==> src/rtl/mult_pkg.sv <==
// Shared definitions for the sequential shift-add multiplier.
// State encoding and default sizing.
package mult_pkg;

    typedef enum logic [1:0] {
        IDLE = 2'd0,
        RUN  = 2'd1,
        SIGN = 2'd2,
        DONE = 2'd3
    } state_t;

    localparam int DEF_WIDTH = 32;
    localparam int DEF_CNT_W = 6;

endpackage

==> src/rtl/fullAdder.sv <==
// Single-bit full adder cell.
// Leaf of the ripple adder chain.
module fullAdder (
    input  logic a,
    input  logic b,
    input  logic cin,
    output logic sum,
    output logic cout
);

    assign sum  = a ^ b ^ cin;
    assign cout = (a & b) | (cin & (a ^ b));

endmodule

==> src/rtl/ripple_adder.sv <==
// WIDTH-bit ripple-carry adder built from fullAdder cells.
// Shared by every add/shift iteration of the multiplier.
module ripple_adder #(
    parameter int WIDTH = 32
) (
    input  logic [WIDTH-1:0] a,
    input  logic [WIDTH-1:0] b,
    input  logic             cin,
    output logic [WIDTH-1:0] sum,
    output logic             cout
);

    logic [WIDTH:0] c;

    assign c[0] = cin;
    assign cout = c[WIDTH];

    for (genvar i = 0; i < WIDTH; i++) begin : g_fa
        fullAdder u_fa (
            .a    (a[i]),
            .b    (b[i]),
            .cin  (c[i]),
            .sum  (sum[i]),
            .cout (c[i+1])
        );
    end

endmodule

==> src/rtl/mult_seq_ctrl.sv <==
// Sequential shift-add MULT/MULTU unit with start/busy/done handshake.
// Magnitudes are multiplied unsigned; the sign is fixed up in one SIGN cycle.
module mult_seq_ctrl
    import mult_pkg::*;
#(
    parameter int WIDTH = DEF_WIDTH,
    parameter int CNT_W = DEF_CNT_W
) (
    input  logic             clk,
    input  logic             rst_n,
    input  logic             start,
    input  logic             sign_en,
    input  logic [WIDTH-1:0] op_a,
    input  logic [WIDTH-1:0] op_b,
    output logic             busy,
    output logic             done,
    output logic [WIDTH-1:0] hi,
    output logic [WIDTH-1:0] lo
);

    state_t             state;
    logic [CNT_W-1:0]   cnt;
    logic [WIDTH-1:0]   mcand;
    logic [2*WIDTH-1:0] p;
    logic               neg;

    logic [WIDTH-1:0]   addend;
    logic [WIDTH-1:0]   sum;
    logic               cout;
    logic [WIDTH-1:0]   abs_a;
    logic [WIDTH-1:0]   abs_b;
    logic               neg_in;

    assign addend = p[0] ? mcand : '0;
    assign abs_a  = (sign_en && op_a[WIDTH-1]) ? -op_a : op_a;
    assign abs_b  = (sign_en && op_b[WIDTH-1]) ? -op_b : op_b;
    assign neg_in = sign_en & (op_a[WIDTH-1] ^ op_b[WIDTH-1]);

    assign hi = p[2*WIDTH-1:WIDTH];
    assign lo = p[WIDTH-1:0];

    ripple_adder #(.WIDTH(WIDTH)) u_add (
        .a    (p[2*WIDTH-1:WIDTH]),
        .b    (addend),
        .cin  (1'b0),
        .sum  (sum),
        .cout (cout)
    );

    always_ff @(posedge clk) begin
        if (!rst_n) begin
            state <= IDLE;
            busy  <= 1'b0;
            done  <= 1'b0;
            cnt   <= '0;
            mcand <= '0;
            p     <= '0;
            neg   <= 1'b0;
        end else begin
            done <= 1'b0;
            unique case (state)
                IDLE, DONE: begin
                    if (start) begin
                        mcand <= abs_a;
                        p     <= {{WIDTH{1'b0}}, abs_b};
                        neg   <= neg_in;
                        cnt   <= '0;
                        busy  <= 1'b1;
                        state <= RUN;
                    end else begin
                        state <= IDLE;
                    end
                end
                RUN: begin
                    // carry-out lands in the top bit so no product bit is lost
                    p   <= {cout, sum, p[WIDTH-1:1]};
                    cnt <= cnt + 1'b1;
                    if (cnt == CNT_W'(WIDTH - 1))
                        state <= SIGN;
                end
                SIGN: begin
                    if (neg)
                        p <= ~p + 1'b1;
                    busy  <= 1'b0;
                    done  <= 1'b1;
                    state <= DONE;
                end
            endcase
        end
    end

endmodule

==> config.mk <==
export PLATFORM = ihp-sg13g2
export DESIGN_NAME = mult_seq_ctrl
export DESIGN_NICKNAME = d
export VERILOG_FILES = /design/src/rtl/mult_pkg.sv /design/src/rtl/fullAdder.sv /design/src/rtl/ripple_adder.sv /design/src/rtl/mult_seq_ctrl.sv
export SDC_FILE = /design/constraint.sdc
export NUM_CORES = 1
export LEC_CHECK = 0
export BUFFER_PORTS_ARGS = -buffer_cell sg13g2_buf_2
export CAP_MARGIN = 20
export CORE_UTILIZATION = 65
export CTS_CLUSTER_SIZE = 5
export DETAILED_ROUTE_END_ITERATION = 10
export GPL_TIMING_DRIVEN = 0
export PLACE_DENSITY = 0.88
export SLEW_MARGIN = 20
export SYNTH_ARGS = -nofsm -noshare
export SYNTH_HDL_FRONTEND = slang
export SYNTH_SLANG_ARGS = --single-unit
==> constraint.sdc <==
create_clock -name clk -period 4.4 [get_ports clk]
set_input_delay 0.22 -clock clk [delete_from_list [all_inputs] [get_ports clk]]
set_output_delay 0.22 -clock clk [all_outputs]
set_load 0.05 [all_outputs]
==> run_results.csv, run 1 <==
group,metric,value,unit
power,swShare,0.245,
layout,syn_to_final_growth,18.1,%
layout,final_nets,1978,
power,p_clk_frac,0.305,
worst_setup_path,critPathCaptureType,"flop",
global_route,grtUsageTotal,0.169,
logic_synthesis,syn_area,18800,um2
worst_setup_path,path_max_fanout,8,
floorplan,core-area,28300,um2
power,seqPwrFrac,0.507,
sta,fmax,314,MHz
worst_setup_path,cp-start-kind,"flop",
sta,final_hold_viol_count,0,
worst_setup_path,crit_buf_inv,5,
clock_tree,ctsResizeCount,0,
logic_synthesis,synth_cell_types,36,
sta,min_period,3180,ps
worst_setup_path,r2r_setup_slack,1220,ps
worst_setup_path,cp_slowest_cell,"a221oi_1",
clock_tree,cts.path.max_buffers,2,
sta,fin_crit_sh,0.723,
sta,tightest_slew,531,ps
worst_setup_path,ff2ff_path_depth,19,
logic_synthesis,yosysSeqAreaShare,0.278,
sta,setup_ws,1220,ps
sta,fin_setup_tns,0,ps
route,vias,12600,
status,violations,"max-fanout violations",
logic_synthesis,synth_top_area_frac,0.278,
worst_setup_path,arrival,3360,ps
route,final_antenna_net_count,0,
layout,drive_gt1_frac,0.0993,
power,vdd_ir_drop_max,0.00318,V
placement,place_ws,1320,ps
worst_setup_path,r2r_start,"p[33]",
route,routed_via_density,6.61,
route,first_pass_iters,5,
floorplan,start_util,0.667,
worst_setup_path,path_class,"flop to flop",
clock_tree,cts_tree,"done",
worst_setup_path,path_cells,"buf_4 -> buf_1 -> a21o_1 -> a22oi_1 -> and4_1 -> or4_1 -> buf_2 -> nand4_1 -> a221oi_1 -> or2_1 -> buf_2 -> nand2_1 -> a221oi_1 -> buf_2 -> o21ai_1 -> mux2_1 -> nand4_1 -> and2_1 -> o21ai_1",
clock_tree,postCtsHoldBufs,0,
global_route,grt_max_degree,17,
clock_tree,clock_latency,310,ps
route,drc,0,
sta,setup_viol,0,
power,powerDensity,125,nW/um2
floorplan,die_height,205,um
min_path,min-delay-start,"op_a[0]",
clock_tree,cts_root_buf,"buf_8",
layout,multi_input_area,11700,um2
global_route,antenna_found_initial,0,
route,drt_iter0_drc,1324,
min_path,hold_depth,3,
logic_synthesis,yosys_warnings,1,
power,p_comb_frac,0.189,
global_route,grt_pass1_wl,81.5,mm
run,max_cap_viol_count,0,
floorplan,io_pins,134,
placement,io_buffers,130,
global_route,grt_pass1_vias,11600,
layout,utilization,0.788,
placement,gp_congestion,0.541,
placement,dpl.hpwl,43.7,mm
sta,slew-limit-headroom,0.788,
worst_setup_path,r2r-end,"p[60]",
route,wl_per_cell,28.4,um
sta,maxSlewViolCount,0,
logic_synthesis,yosys.area.top_type,"dfrbpq_1",
worst_setup_path,max_stage_delay,360,ps
clock_tree,postCtsSetupBuffers,0,
logic_synthesis,ys_seq_elements,107,
clock_tree,cts_buffers,17,
min_path,min_path_type,"primary input to flop",
power,p_sw,685,uW
min_path,worst_hold_path.endpoint,"mcand[0]",
worst_setup_path,cp.depth,19,
floorplan,well_tap_count,0,
floorplan,die-area,42100,um2
power,p_int,2.11,mW
clock_tree,htreeDepth,4,
layout,num_antenna_cells,0,
logic_synthesis,ys_top_cells_by_area,"dfrbpq_1, o21ai_1, nor2_1",
global_route,overflow,0,
power,p_total,2.79,mW
sta,whs,144,ps
worst_setup_path,crit_top_cell,"buf_2",
floorplan,fp.dieW,205,um
clock_tree,cts.sinks,107,
layout,seqCellArea,5240,um2
power,p_leak,491,nW
sta,drv_fanout,1,
status,status,"complete, but fails checks",
logic_synthesis,syn_inst,1560,
sta,rsz0062_at_grt,"no",
worst_setup_path,critPathRequiredTime,4580,ps
worst_setup_path,crit_family,"compound AO/OA/AOI/OAI gates",
floorplan,rows,44,
layout,fillers,1315,
clock_tree,clk_pin_slew,30,ps
logic_synthesis,synth.avg_cell_area,12.1,um2
sta,clock_skew,5.30,ps
route,drt_wl_total,54.4,mm
==> through the flow <==
| step | instance area [um2] | cells |
|---|---|---|
| floorplan | 19600 | 1666 |
| global placement | 20800 | 1796 |
| detailed placement | 21500 | 1891 |
| CTS | 22300 | 1913 |
| global route | 22300 | 1913 |
| finish | 22300 | 1913 |
==> synth_stat cells (all sizes together) <==
cell type	number
a221oi	37
nor2	189
dfrbpq	107
nor4	16
nor3	60
nand3	38
and2	34
mux2	5
xor2	30
a21oi	130
or3	13
buf	199
o21ai	172
xnor2	92
or4	10
nand4	19
a21o	18
nand3b	27
nand2	171
and3	8
nand2b	30
and4	4
nor2b	17
inv	55
or2	30
tiehi	1
a22oi	48
==> sequential cells by signal, indices dropped and copies added (netlist names) <==
name	cells
busy	1
done	1
mcand	32
p	64
neg	1
cnt	6
state	2
==> worst min-delay path, stage by stage <==
cell and delay, ps:
buf_2 90, nand2_1 40, a21oi_1 60
==> power groups by stage <==
stage | Sequential (mW) | Combinational, mW | Clock, mW
floorplan | 1.46 | 0.285 | 0
global placement | 1.42 | 0.465 | 0
detailed placement | 1.42 | 0.504 | 0
CTS | 1.41 | 0.510 | 0.851
global route | 1.42 | 0.565 | 0.884
finish | 1.41 | 0.527 | 0.850
==> cells in the final DEF, fill, tap and decap left out, types with 37 or more instances in the layout <==
| cell type | netlist | layout |
|---|---|---|
| tiehi | 1 | 107 |
| nor3_1 | 58 | 58 |
| o21ai_1 | 172 | 172 |
| a22oi_1 | 48 | 48 |
| buf_2 | 16 | 146 |
| xnor2_1 | 92 | 92 |
| nand3_1 | 38 | 38 |
| nand2_1 | 169 | 169 |
| nor2_1 | 187 | 187 |
| dfrbpq_1 | 107 | 107 |
| a21oi_1 | 130 | 130 |
| buf_1 | 172 | 267 |
| a221oi_1 | 37 | 37 |
| inv_1 | 54 | 59 |
==> worst max-delay path by stage <==
stage	from	endpoint	slack [ps]
after floorplan	p[0]	p[63]	1760
after global placement	op_b[0]	p[30]	1410
after detailed placement	op_b[0]	p[30]	1320
after CTS	p[33]	p[60]	1390
after global routing	p[1]	p[63]	1080
final	p[33]	p[60]	1220
==> per-layer routing <==
layer | track usage | wire [um] | vias to the layer above
Metal1 | - | - | 5948
Metal2 | 0.390 | 22800 | 5633
Metal3 | 0.278 | 24500 | 988
Metal4 | 0.0202 | 6220 | 75
Metal5 | 0.00192 | 837 | -
==> area by class of cell <==
cell class	count	area share
Multi-Input combinational cell	1198	0.526
Sequential cell	107	0.236
Inverter	55	0.0135
Clock buffer	17	0.0337
Clock inverter	5	0.00122
Timing Repair Buffer	225	0.0840
Tie cell	107	0.0349
Buffer	199	0.0710
==> cell families after synthesis <==
family          synth area share
mux                      0.00482
xor+xnor                  0.0940
other cells             0.000385
simple gates               0.309
flops                      0.278
compound gates             0.214
buf+inv                   0.0999
No activity file was read; power rests on OpenSTA's default activity.
==> inputs of run 2 (changes only) <==
--- a/config.mk
+++ b/config.mk
@@ -7,11 +7,11 @@
 export LEC_CHECK = 0
 export BUFFER_PORTS_ARGS = -buffer_cell sg13g2_buf_2
 export CAP_MARGIN = 20
-export CORE_UTILIZATION = 65
+export CORE_UTILIZATION = 61
 export CTS_CLUSTER_SIZE = 5
 export DETAILED_ROUTE_END_ITERATION = 10
 export GPL_TIMING_DRIVEN = 0
-export PLACE_DENSITY = 0.88
+export PLACE_DENSITY = 0.83
 export SLEW_MARGIN = 20
 export SYNTH_ARGS = -nofsm -noshare
 export SYNTH_HDL_FRONTEND = slang
==> constraint.sdc (replaced) <==
create_clock -name clk -period 3 [get_ports clk]
set_input_delay 0.15 -clock clk [delete_from_list [all_inputs] [get_ports clk]]
set_output_delay 0.15 -clock clk [all_outputs]
set_load 0.05 [all_outputs]
==> run 2 against run 1 <==
  * The run still ends with max-fanout violations unresolved
  * Clock power is 48% higher
  * Largest power group unchanged
  * Register-to-register slack got worse by 1100 ps
  * Flip-flop and latch count is the same
  * Utilization fell by 5.1 points
  * Global-route usage down 0.92 points
  * Count of clock-buffer cells in the layout is the same
  * Sequential power rose by 47%
  * Largest cell class unchanged
  * First-iteration DRC count decreased by 10%
  * Final cell count grew 0.73%
  * Die area up 5.4%
==> run_results.csv, run 2 (synthesis gave the netlist of run 1 again) <==
group,metric,value,unit
sta,slew-limit-headroom,0.788,
worst_setup_path,ff2ff_path_depth,20,
route,final_antenna_net_count,0,
layout,layout_common_cells,"buf_1, nor2_1, o21ai_1, nand2_1, buf_2",
layout,drive_gt1_frac,0.107,
layout,fillers,1585,
route,routed_via_density,6.49,
clock_tree,postCtsHoldBufs,0,
layout,top_register,"p",
placement,io_buffers,130,
sta,final_hold_viol_count,0,
floorplan,core-area,30500,um2
sta,drv_fanout,1,
sta,fmax,349,MHz
sta,setup_viol,0,
worst_setup_path,critPathCaptureType,"flop",
worst_setup_path,path_cells,"buf_4 -> buf_4 -> and3_1 -> a22oi_1 -> buf_1 -> nand4_1 -> nand4_1 -> nand4_1 -> a22oi_1 -> buf_4 -> or4_1 -> a221oi_1 -> a221oi_1 -> buf_2 -> or2_1 -> buf_2 -> a221oi_1 -> nand3b_1 -> a21o_1 -> nand3_1",
worst_setup_path,arrival,3050,ps
clock_tree,htreeDepth,4,
route,wl_per_cell,28.3,um
global_route,grt_max_degree,17,
status,violations,"max-fanout violations",
sta,maxSlewViolCount,0,
clock_tree,cts.path.max_buffers,2,
worst_setup_path,r2r_start,"p[33]",
layout,syn_to_final_growth,19.1,%
min_path,min-delay-start,"op_a[0]",
floorplan,die_height,211,um
route,drt_iter0_drc,1186,
power,p_leak,607,nW
sta,min_period,2870,ps
sta,whs,43.5,ps
power,vdd_ir_drop_max,0.0124,V
clock_tree,cts_buffers,17,
status,status,"complete, but fails checks",
layout,reg_top3,"p: 64 flops, mcand: 32 flops, cnt: 6 flops",
power,p_total,4.11,mW
min_path,worst_hold_path.endpoint,"mcand[0]",
route,first_pass_iters,5,
power,p_clk_frac,0.307,
floorplan,fp.dieW,211,um
power,p_sw,1.02,mW
global_route,overflow,0,
placement,dpl.hpwl,43.6,mm
min_path,hold_depth,3,
floorplan,rows,46,
layout,final_common_cell,"buf_1",
worst_setup_path,r2r_setup_slack,130,ps
clock_tree,cts_root_buf,"buf_8",
global_route,grt_pass1_wl,81.3,mm
sta,fin_crit_sh,0.956,
sta,clock_skew,27.6,ps
worst_setup_path,cp-start-kind,"flop",
power,seqPwrFrac,0.504,
route,drt_wl_total,54.5,mm
floorplan,io_pins,134,
layout,largest_reg_flops,64,
floorplan,well_tap_count,0,
layout,final_nets,1992,
clock_tree,cts_tree,"done",
global_route,antenna_found_initial,0,
power,powerDensity,183,nW/um2
global_route,grt_pass1_vias,11600,
worst_setup_path,r2r-end,"p[62]",
worst_setup_path,crit_family,"simple AND/OR/NAND/NOR gates",
worst_setup_path,path_class,"flop to flop",
route,drc,0,
min_path,min_path_type,"primary input to flop",
worst_setup_path,max_stage_delay,240,ps
layout,utilization,0.737,
worst_setup_path,path_max_fanout,8,
clock_tree,cts.sinks,107,
power,swShare,0.248,
worst_setup_path,cp_slowest_cell,"nand4_1",
clock_tree,clock_latency,320,ps
worst_setup_path,critPathRequiredTime,3180,ps
route,vias,12500,
layout,num_antenna_cells,0,
placement,gp_congestion,0.513,
global_route,grtUsageTotal,0.160,
clock_tree,clk_pin_slew,30,ps
power,p_int,3.09,mW
sta,tightest_slew,531,ps
worst_setup_path,crit_buf_inv,6,
run,max_cap_viol_count,0,
floorplan,die-area,44400,um2
power,p_comb_frac,0.189,
floorplan,start_util,0.619,
## run 2: cell types whose count changed in the layout (fill, tap and decap cells not counted), moves of 3 or more
cell,previous run,this run
buf_2,146,151
buf_4,8,13
dfrbpq_1,107,103
dfrbpq_2,0,4
buf_1,267,270
## run 2: layout make-up
| class | instances | area, um2 | area share |
|---|---|---|---|
| tie | 107 | 777 | 0.0346 |
| inverter | 55 | 301 | 0.0134 |
| timing repair buffer | 239 | 2020 | 0.0902 |
| sequential | 107 | 5250 | 0.234 |
| buffer | 199 | 1590 | 0.0708 |
| multi-input combinational | 1198 | 11700 | 0.522 |
| clock buffer | 17 | 749 | 0.0334 |
| clock inverter | 5 | 27.2 | 0.00121 |
## run 2: worst reg2reg max path: stages (launching register included)
cell	delay [ps]
dfrbpq_2	200
buf_4	100
buf_4	110
and3_1	140
a22oi_1	110
buf_1	100
nand4_1	50
nand4_1	240
nand4_1	150
a22oi_1	110
buf_4	120
or4_1	210
a221oi_1	140
a221oi_1	70
buf_2	100
or2_1	110
buf_2	90
a221oi_1	240
nand3b_1	160
a21o_1	140
nand3_1	50
## run 2: per-stage QoR
step | setup slack [ps] | area, um2 | setup TNS, ps | instances
after floorplan | 355 | 19600 | 0 | 1666
after global placement | 71.4 | 20800 | 0 | 1796
after detailed placement | 27.7 | 21500 | 0 | 1891
after CTS | 32.1 | 22300 | 0 | 1914
after global routing | -24.0 | 22400 | -31.3 | 1927
final | 133 | 22400 | 0 | 1927
## run 2: power groups by stage
stage | Combinational, mW | Clock [mW] | Sequential [mW]
5_1_grt | 0.833 | 1.33 | 2.08
6_report | 0.776 | 1.26 | 2.07
3_5_place_dp | 0.741 | 0 | 2.09
3_3_place_gp | 0.686 | 0 | 2.09
2_1_floorplan | 0.418 | 0 | 2.14
4_1_cts | 0.747 | 1.27 | 2.07
## run 2: worst max path at each step
stage	slack [ps]	from	endpoint	depth (start not counted)
global route	-20	p[1]	p[48]	19
global placement	70	p[0]	p[63]	18
finish	130	p[33]	p[62]	20
CTS	30	p[35]	p[62]	19
floorplan	360	p[0]	p[63]	18
detailed placement	30	p[0]	p[63]	18
## run 2: per-layer routing
metal   part of all wire  wire (um)  vias to the layer above  GRT usage
Metal5             0.014        778                        -    0.00353
Metal4              0.10       5490                       64     0.0128
Metal3              0.46      25200                      828      0.272
Metal2              0.42      23000                     5649      0.362
Metal1                 -          -                     5969          -
## run 2: what timing repair did
action | 4_1_cts | 5_1_grt
setup buffers | 1 | 13
endpoints found under the setup margin | 4 | 18
pin swaps | 1 | 12
resized for setup | 1 | 21
==> inputs of run 3 (changes only) <==
--- a/config.mk
+++ b/config.mk
@@ -7,11 +7,11 @@
 export LEC_CHECK = 0
 export BUFFER_PORTS_ARGS = -buffer_cell sg13g2_buf_2
 export CAP_MARGIN = 20
-export CORE_UTILIZATION = 61
+export CORE_UTILIZATION = 55
 export CTS_CLUSTER_SIZE = 5
 export DETAILED_ROUTE_END_ITERATION = 10
 export GPL_TIMING_DRIVEN = 0
-export PLACE_DENSITY = 0.83
+export PLACE_DENSITY = 0.79
 export SLEW_MARGIN = 20
 export SYNTH_ARGS = -nofsm -noshare
 export SYNTH_HDL_FRONTEND = slang
==> constraint.sdc (replaced) <==
create_clock -name clk -period 2.3 [get_ports clk]
set_input_delay 0.115 -clock clk [delete_from_list [all_inputs] [get_ports clk]]
set_output_delay 0.115 -clock clk [all_outputs]
set_load 0.05 [all_outputs]
==> run 3 against run 2 <==
  * The run ends with max-fanout violations, negative setup slack unresolved
  * Combinational power up 42%
  * Die area grew 9.1%
  * Critical path depth down 1
  * Register-to-register slack got worse by 700 ps
  * Sequential share of layout area decreased by 1.6 points
  * Clock skew fell by 21 ps
  * Critical endpoint is now p[60]
  * Largest cell class unchanged
  * Sequential power up 31%
  * Clock power up 36%
==> run_results.csv, run 3 (synthesis gave the netlist of run 1 again) <==
group,metric,value,unit
route,drt_wl_total,60.0,mm
min_path,hold_depth,3,
worst_setup_path,max_stage_delay,250,ps
worst_setup_path,ff2ff_path_depth,19,
worst_setup_path,path_max_fanout,7,
layout,final_nets,2108,
sta,fin_crit_sh,1.25,
worst_setup_path,r2r_setup_slack,-570,ps
status,status,"complete, but fails checks",
global_route,grt_pass1_wl,87.9,mm
layout,utilization,0.721,
sta,drv_fanout,1,
worst_setup_path,r2r_start,"p[0]",
layout,top_register,"p",
floorplan,io_pins,134,
route,drt_iter0_drc,1477,
layout,multi_input_area,12000,um2
power,p_leak,729,nW
floorplan,rows,48,
worst_setup_path,cp-start-kind,"flop",
sta,final_hold_viol_count,0,
route,routed_via_density,6.53,
layout,largest_reg_flops,64,
sta,rsz0062_at_grt,"yes",
worst_setup_path,arrival,3040,ps
global_route,grt_max_degree,17,
sta,min_period,2870,ps
route,wl_per_cell,29.2,um
layout,final_common_cell,"buf_1",
run,max_cap_viol_count,0,
power,vdd_ir_drop_max,0.00782,V
clock_tree,cts_buffers,17,
global_route,grtUsageTotal,0.159,
placement,place_inst,1891,
layout,layout_common_cells,"buf_1, buf_2, nor2_1, o21ai_1, nand2_1",
floorplan,well_tap_count,0,
global_route,antenna_found_initial,0,
layout,reg_top3,"p: 64 flops, mcand: 32 flops, cnt: 6 flops",
min_path,min_path_type,"primary input to flop",
layout,fillers,1648,
placement,gp_congestion,0.534,
route,first_pass_iters,5,
route,drc,0,
layout,syn_to_final_growth,28.3,%
clock_tree,clk_pin_slew,30,ps
clock_tree,cts_tree,"done",
layout,num_antenna_cells,0,
worst_setup_path,crit_top_cell,"a221oi_1",
clock_tree,cts_root_buf,"buf_8",
clock_tree,clock_latency,310,ps
worst_setup_path,critPathCaptureType,"flop",
sta,fmax,349,MHz
sta,setup_viol,42,
worst_setup_path,path_class,"flop to flop",
worst_setup_path,path_cells,"buf_8 -> inv_8 -> a221oi_1 -> buf_2 -> nand2b_1 -> nand4_1 -> nand4_1 -> buf_1 -> a221oi_1 -> buf_2 -> nand3b_1 -> a221oi_1 -> a221oi_1 -> buf_2 -> o21ai_1 -> mux2_1 -> nand4_1 -> o21ai_1 -> o21ai_1",
clock_tree,cts.path.max_buffers,2,
clock_tree,cts.sinks,107,
placement,io_buffers,130,
sta,maxSlewViolCount,0,
min_path,worst_hold_path.endpoint,"mcand[21]",
worst_setup_path,cp_slowest_cell,"dfrbpq_2",
layout,drive_gt1_frac,0.157,
placement,dpl.hpwl,44.6,mm
worst_setup_path,r2r-end,"p[60]",
route,final_antenna_net_count,0,
global_route,grt_pass1_vias,12400,
floorplan,core-area,33500,um2
floorplan,die-area,48400,um2
floorplan,fp.dieW,220,um
power,p_total,5.52,mW
layout,seqCellArea,5260,um2
floorplan,start_util,0.562,
floorplan,die_height,220,um
sta,tightest_slew,408,ps
status,violations,"max-fanout violations, negative setup slack",
worst_setup_path,critPathRequiredTime,2470,ps
layout,instances_no_fill,2053,
global_route,overflow,0,
min_path,min-delay-start,"op_a[21]",
sta,setup_ws,-565,ps
sta,clock_skew,6.23,ps
power,powerDensity,229,nW/um2
clock_tree,htreeDepth,4,
sta,slew-limit-headroom,0.837,
route,vias,13400,
## run 3: how the worst max path moves through the flow
stage / to / start / slack (ps) / cells after the start
final: p[60] / p[0] / -570 / 19
after global routing: p[60] / p[0] / -690 / 19
after CTS: p[63] / p[0] / -390 / 18
after detailed placement: p[53] / p[0] / -730 / 15
after global placement: p[63] / p[0] / -590 / 18
after floorplan: p[63] / p[0] / -270 / 18
## run 3: metal layers
metal / vias to the layer above / wire length [um] / GRT usage / part of all wire
Metal1: 6227 / - / - / -
Metal2: 6061 / 25400 / 0.372 / 0.42
Metal5: - / 689 / 0.00456 / 0.011
Metal3: 1074 / 26800 / 0.257 / 0.45
Metal4: 53 / 7140 / 0.0148 / 0.12
## run 3: metrics by stage
stage                     hold WS [ps]  worst slack (ps)  setup TNS (ps)  cell area, um2
after floorplan                    221              -272           -1880           19700
after global placement             310              -587          -14070           20800
after detailed placement           315              -730          -21250           21500
after CTS                         31.0              -391           -7010           23700
after global routing              32.3              -691          -19160           24200
final                             50.6              -565          -13780           24200
## run 3: critical path: cells and delay by family, from the launching register on
kind,cells,cell delay (ps)
compound gates,7,960
buf+inv,6,620
flops,1,250
mux,1,150
simple gates,5,760
## run 3: layout make-up
class | instances | area share
Buffer | 176 | 0.0571
Clock buffer | 27 | 0.0340
Clock inverter | 5 | 0.00113
Inverter | 55 | 0.0129
Multi-Input combinational cell | 1198 | 0.498
Sequential cell | 107 | 0.218
Tie cell | 107 | 0.0321
Timing Repair Buffer | 378 | 0.147
## run 3: what timing repair did
action	4_1_cts	5_1_grt
hold buffers	1	0
gates resized for setup	99	90
hold endpoints to repair	1	0
setup endpoints to repair	46	77
pin swaps	72	83
setup buffers	138	52
## run 3: power by group
part / switching [mW] / total, mW / internal, mW
registers: 0.0713 / 2.72 / 2.64
clock network: 0.612 / 1.71 / 1.10
logic: 0.700 / 1.10 / 0.397
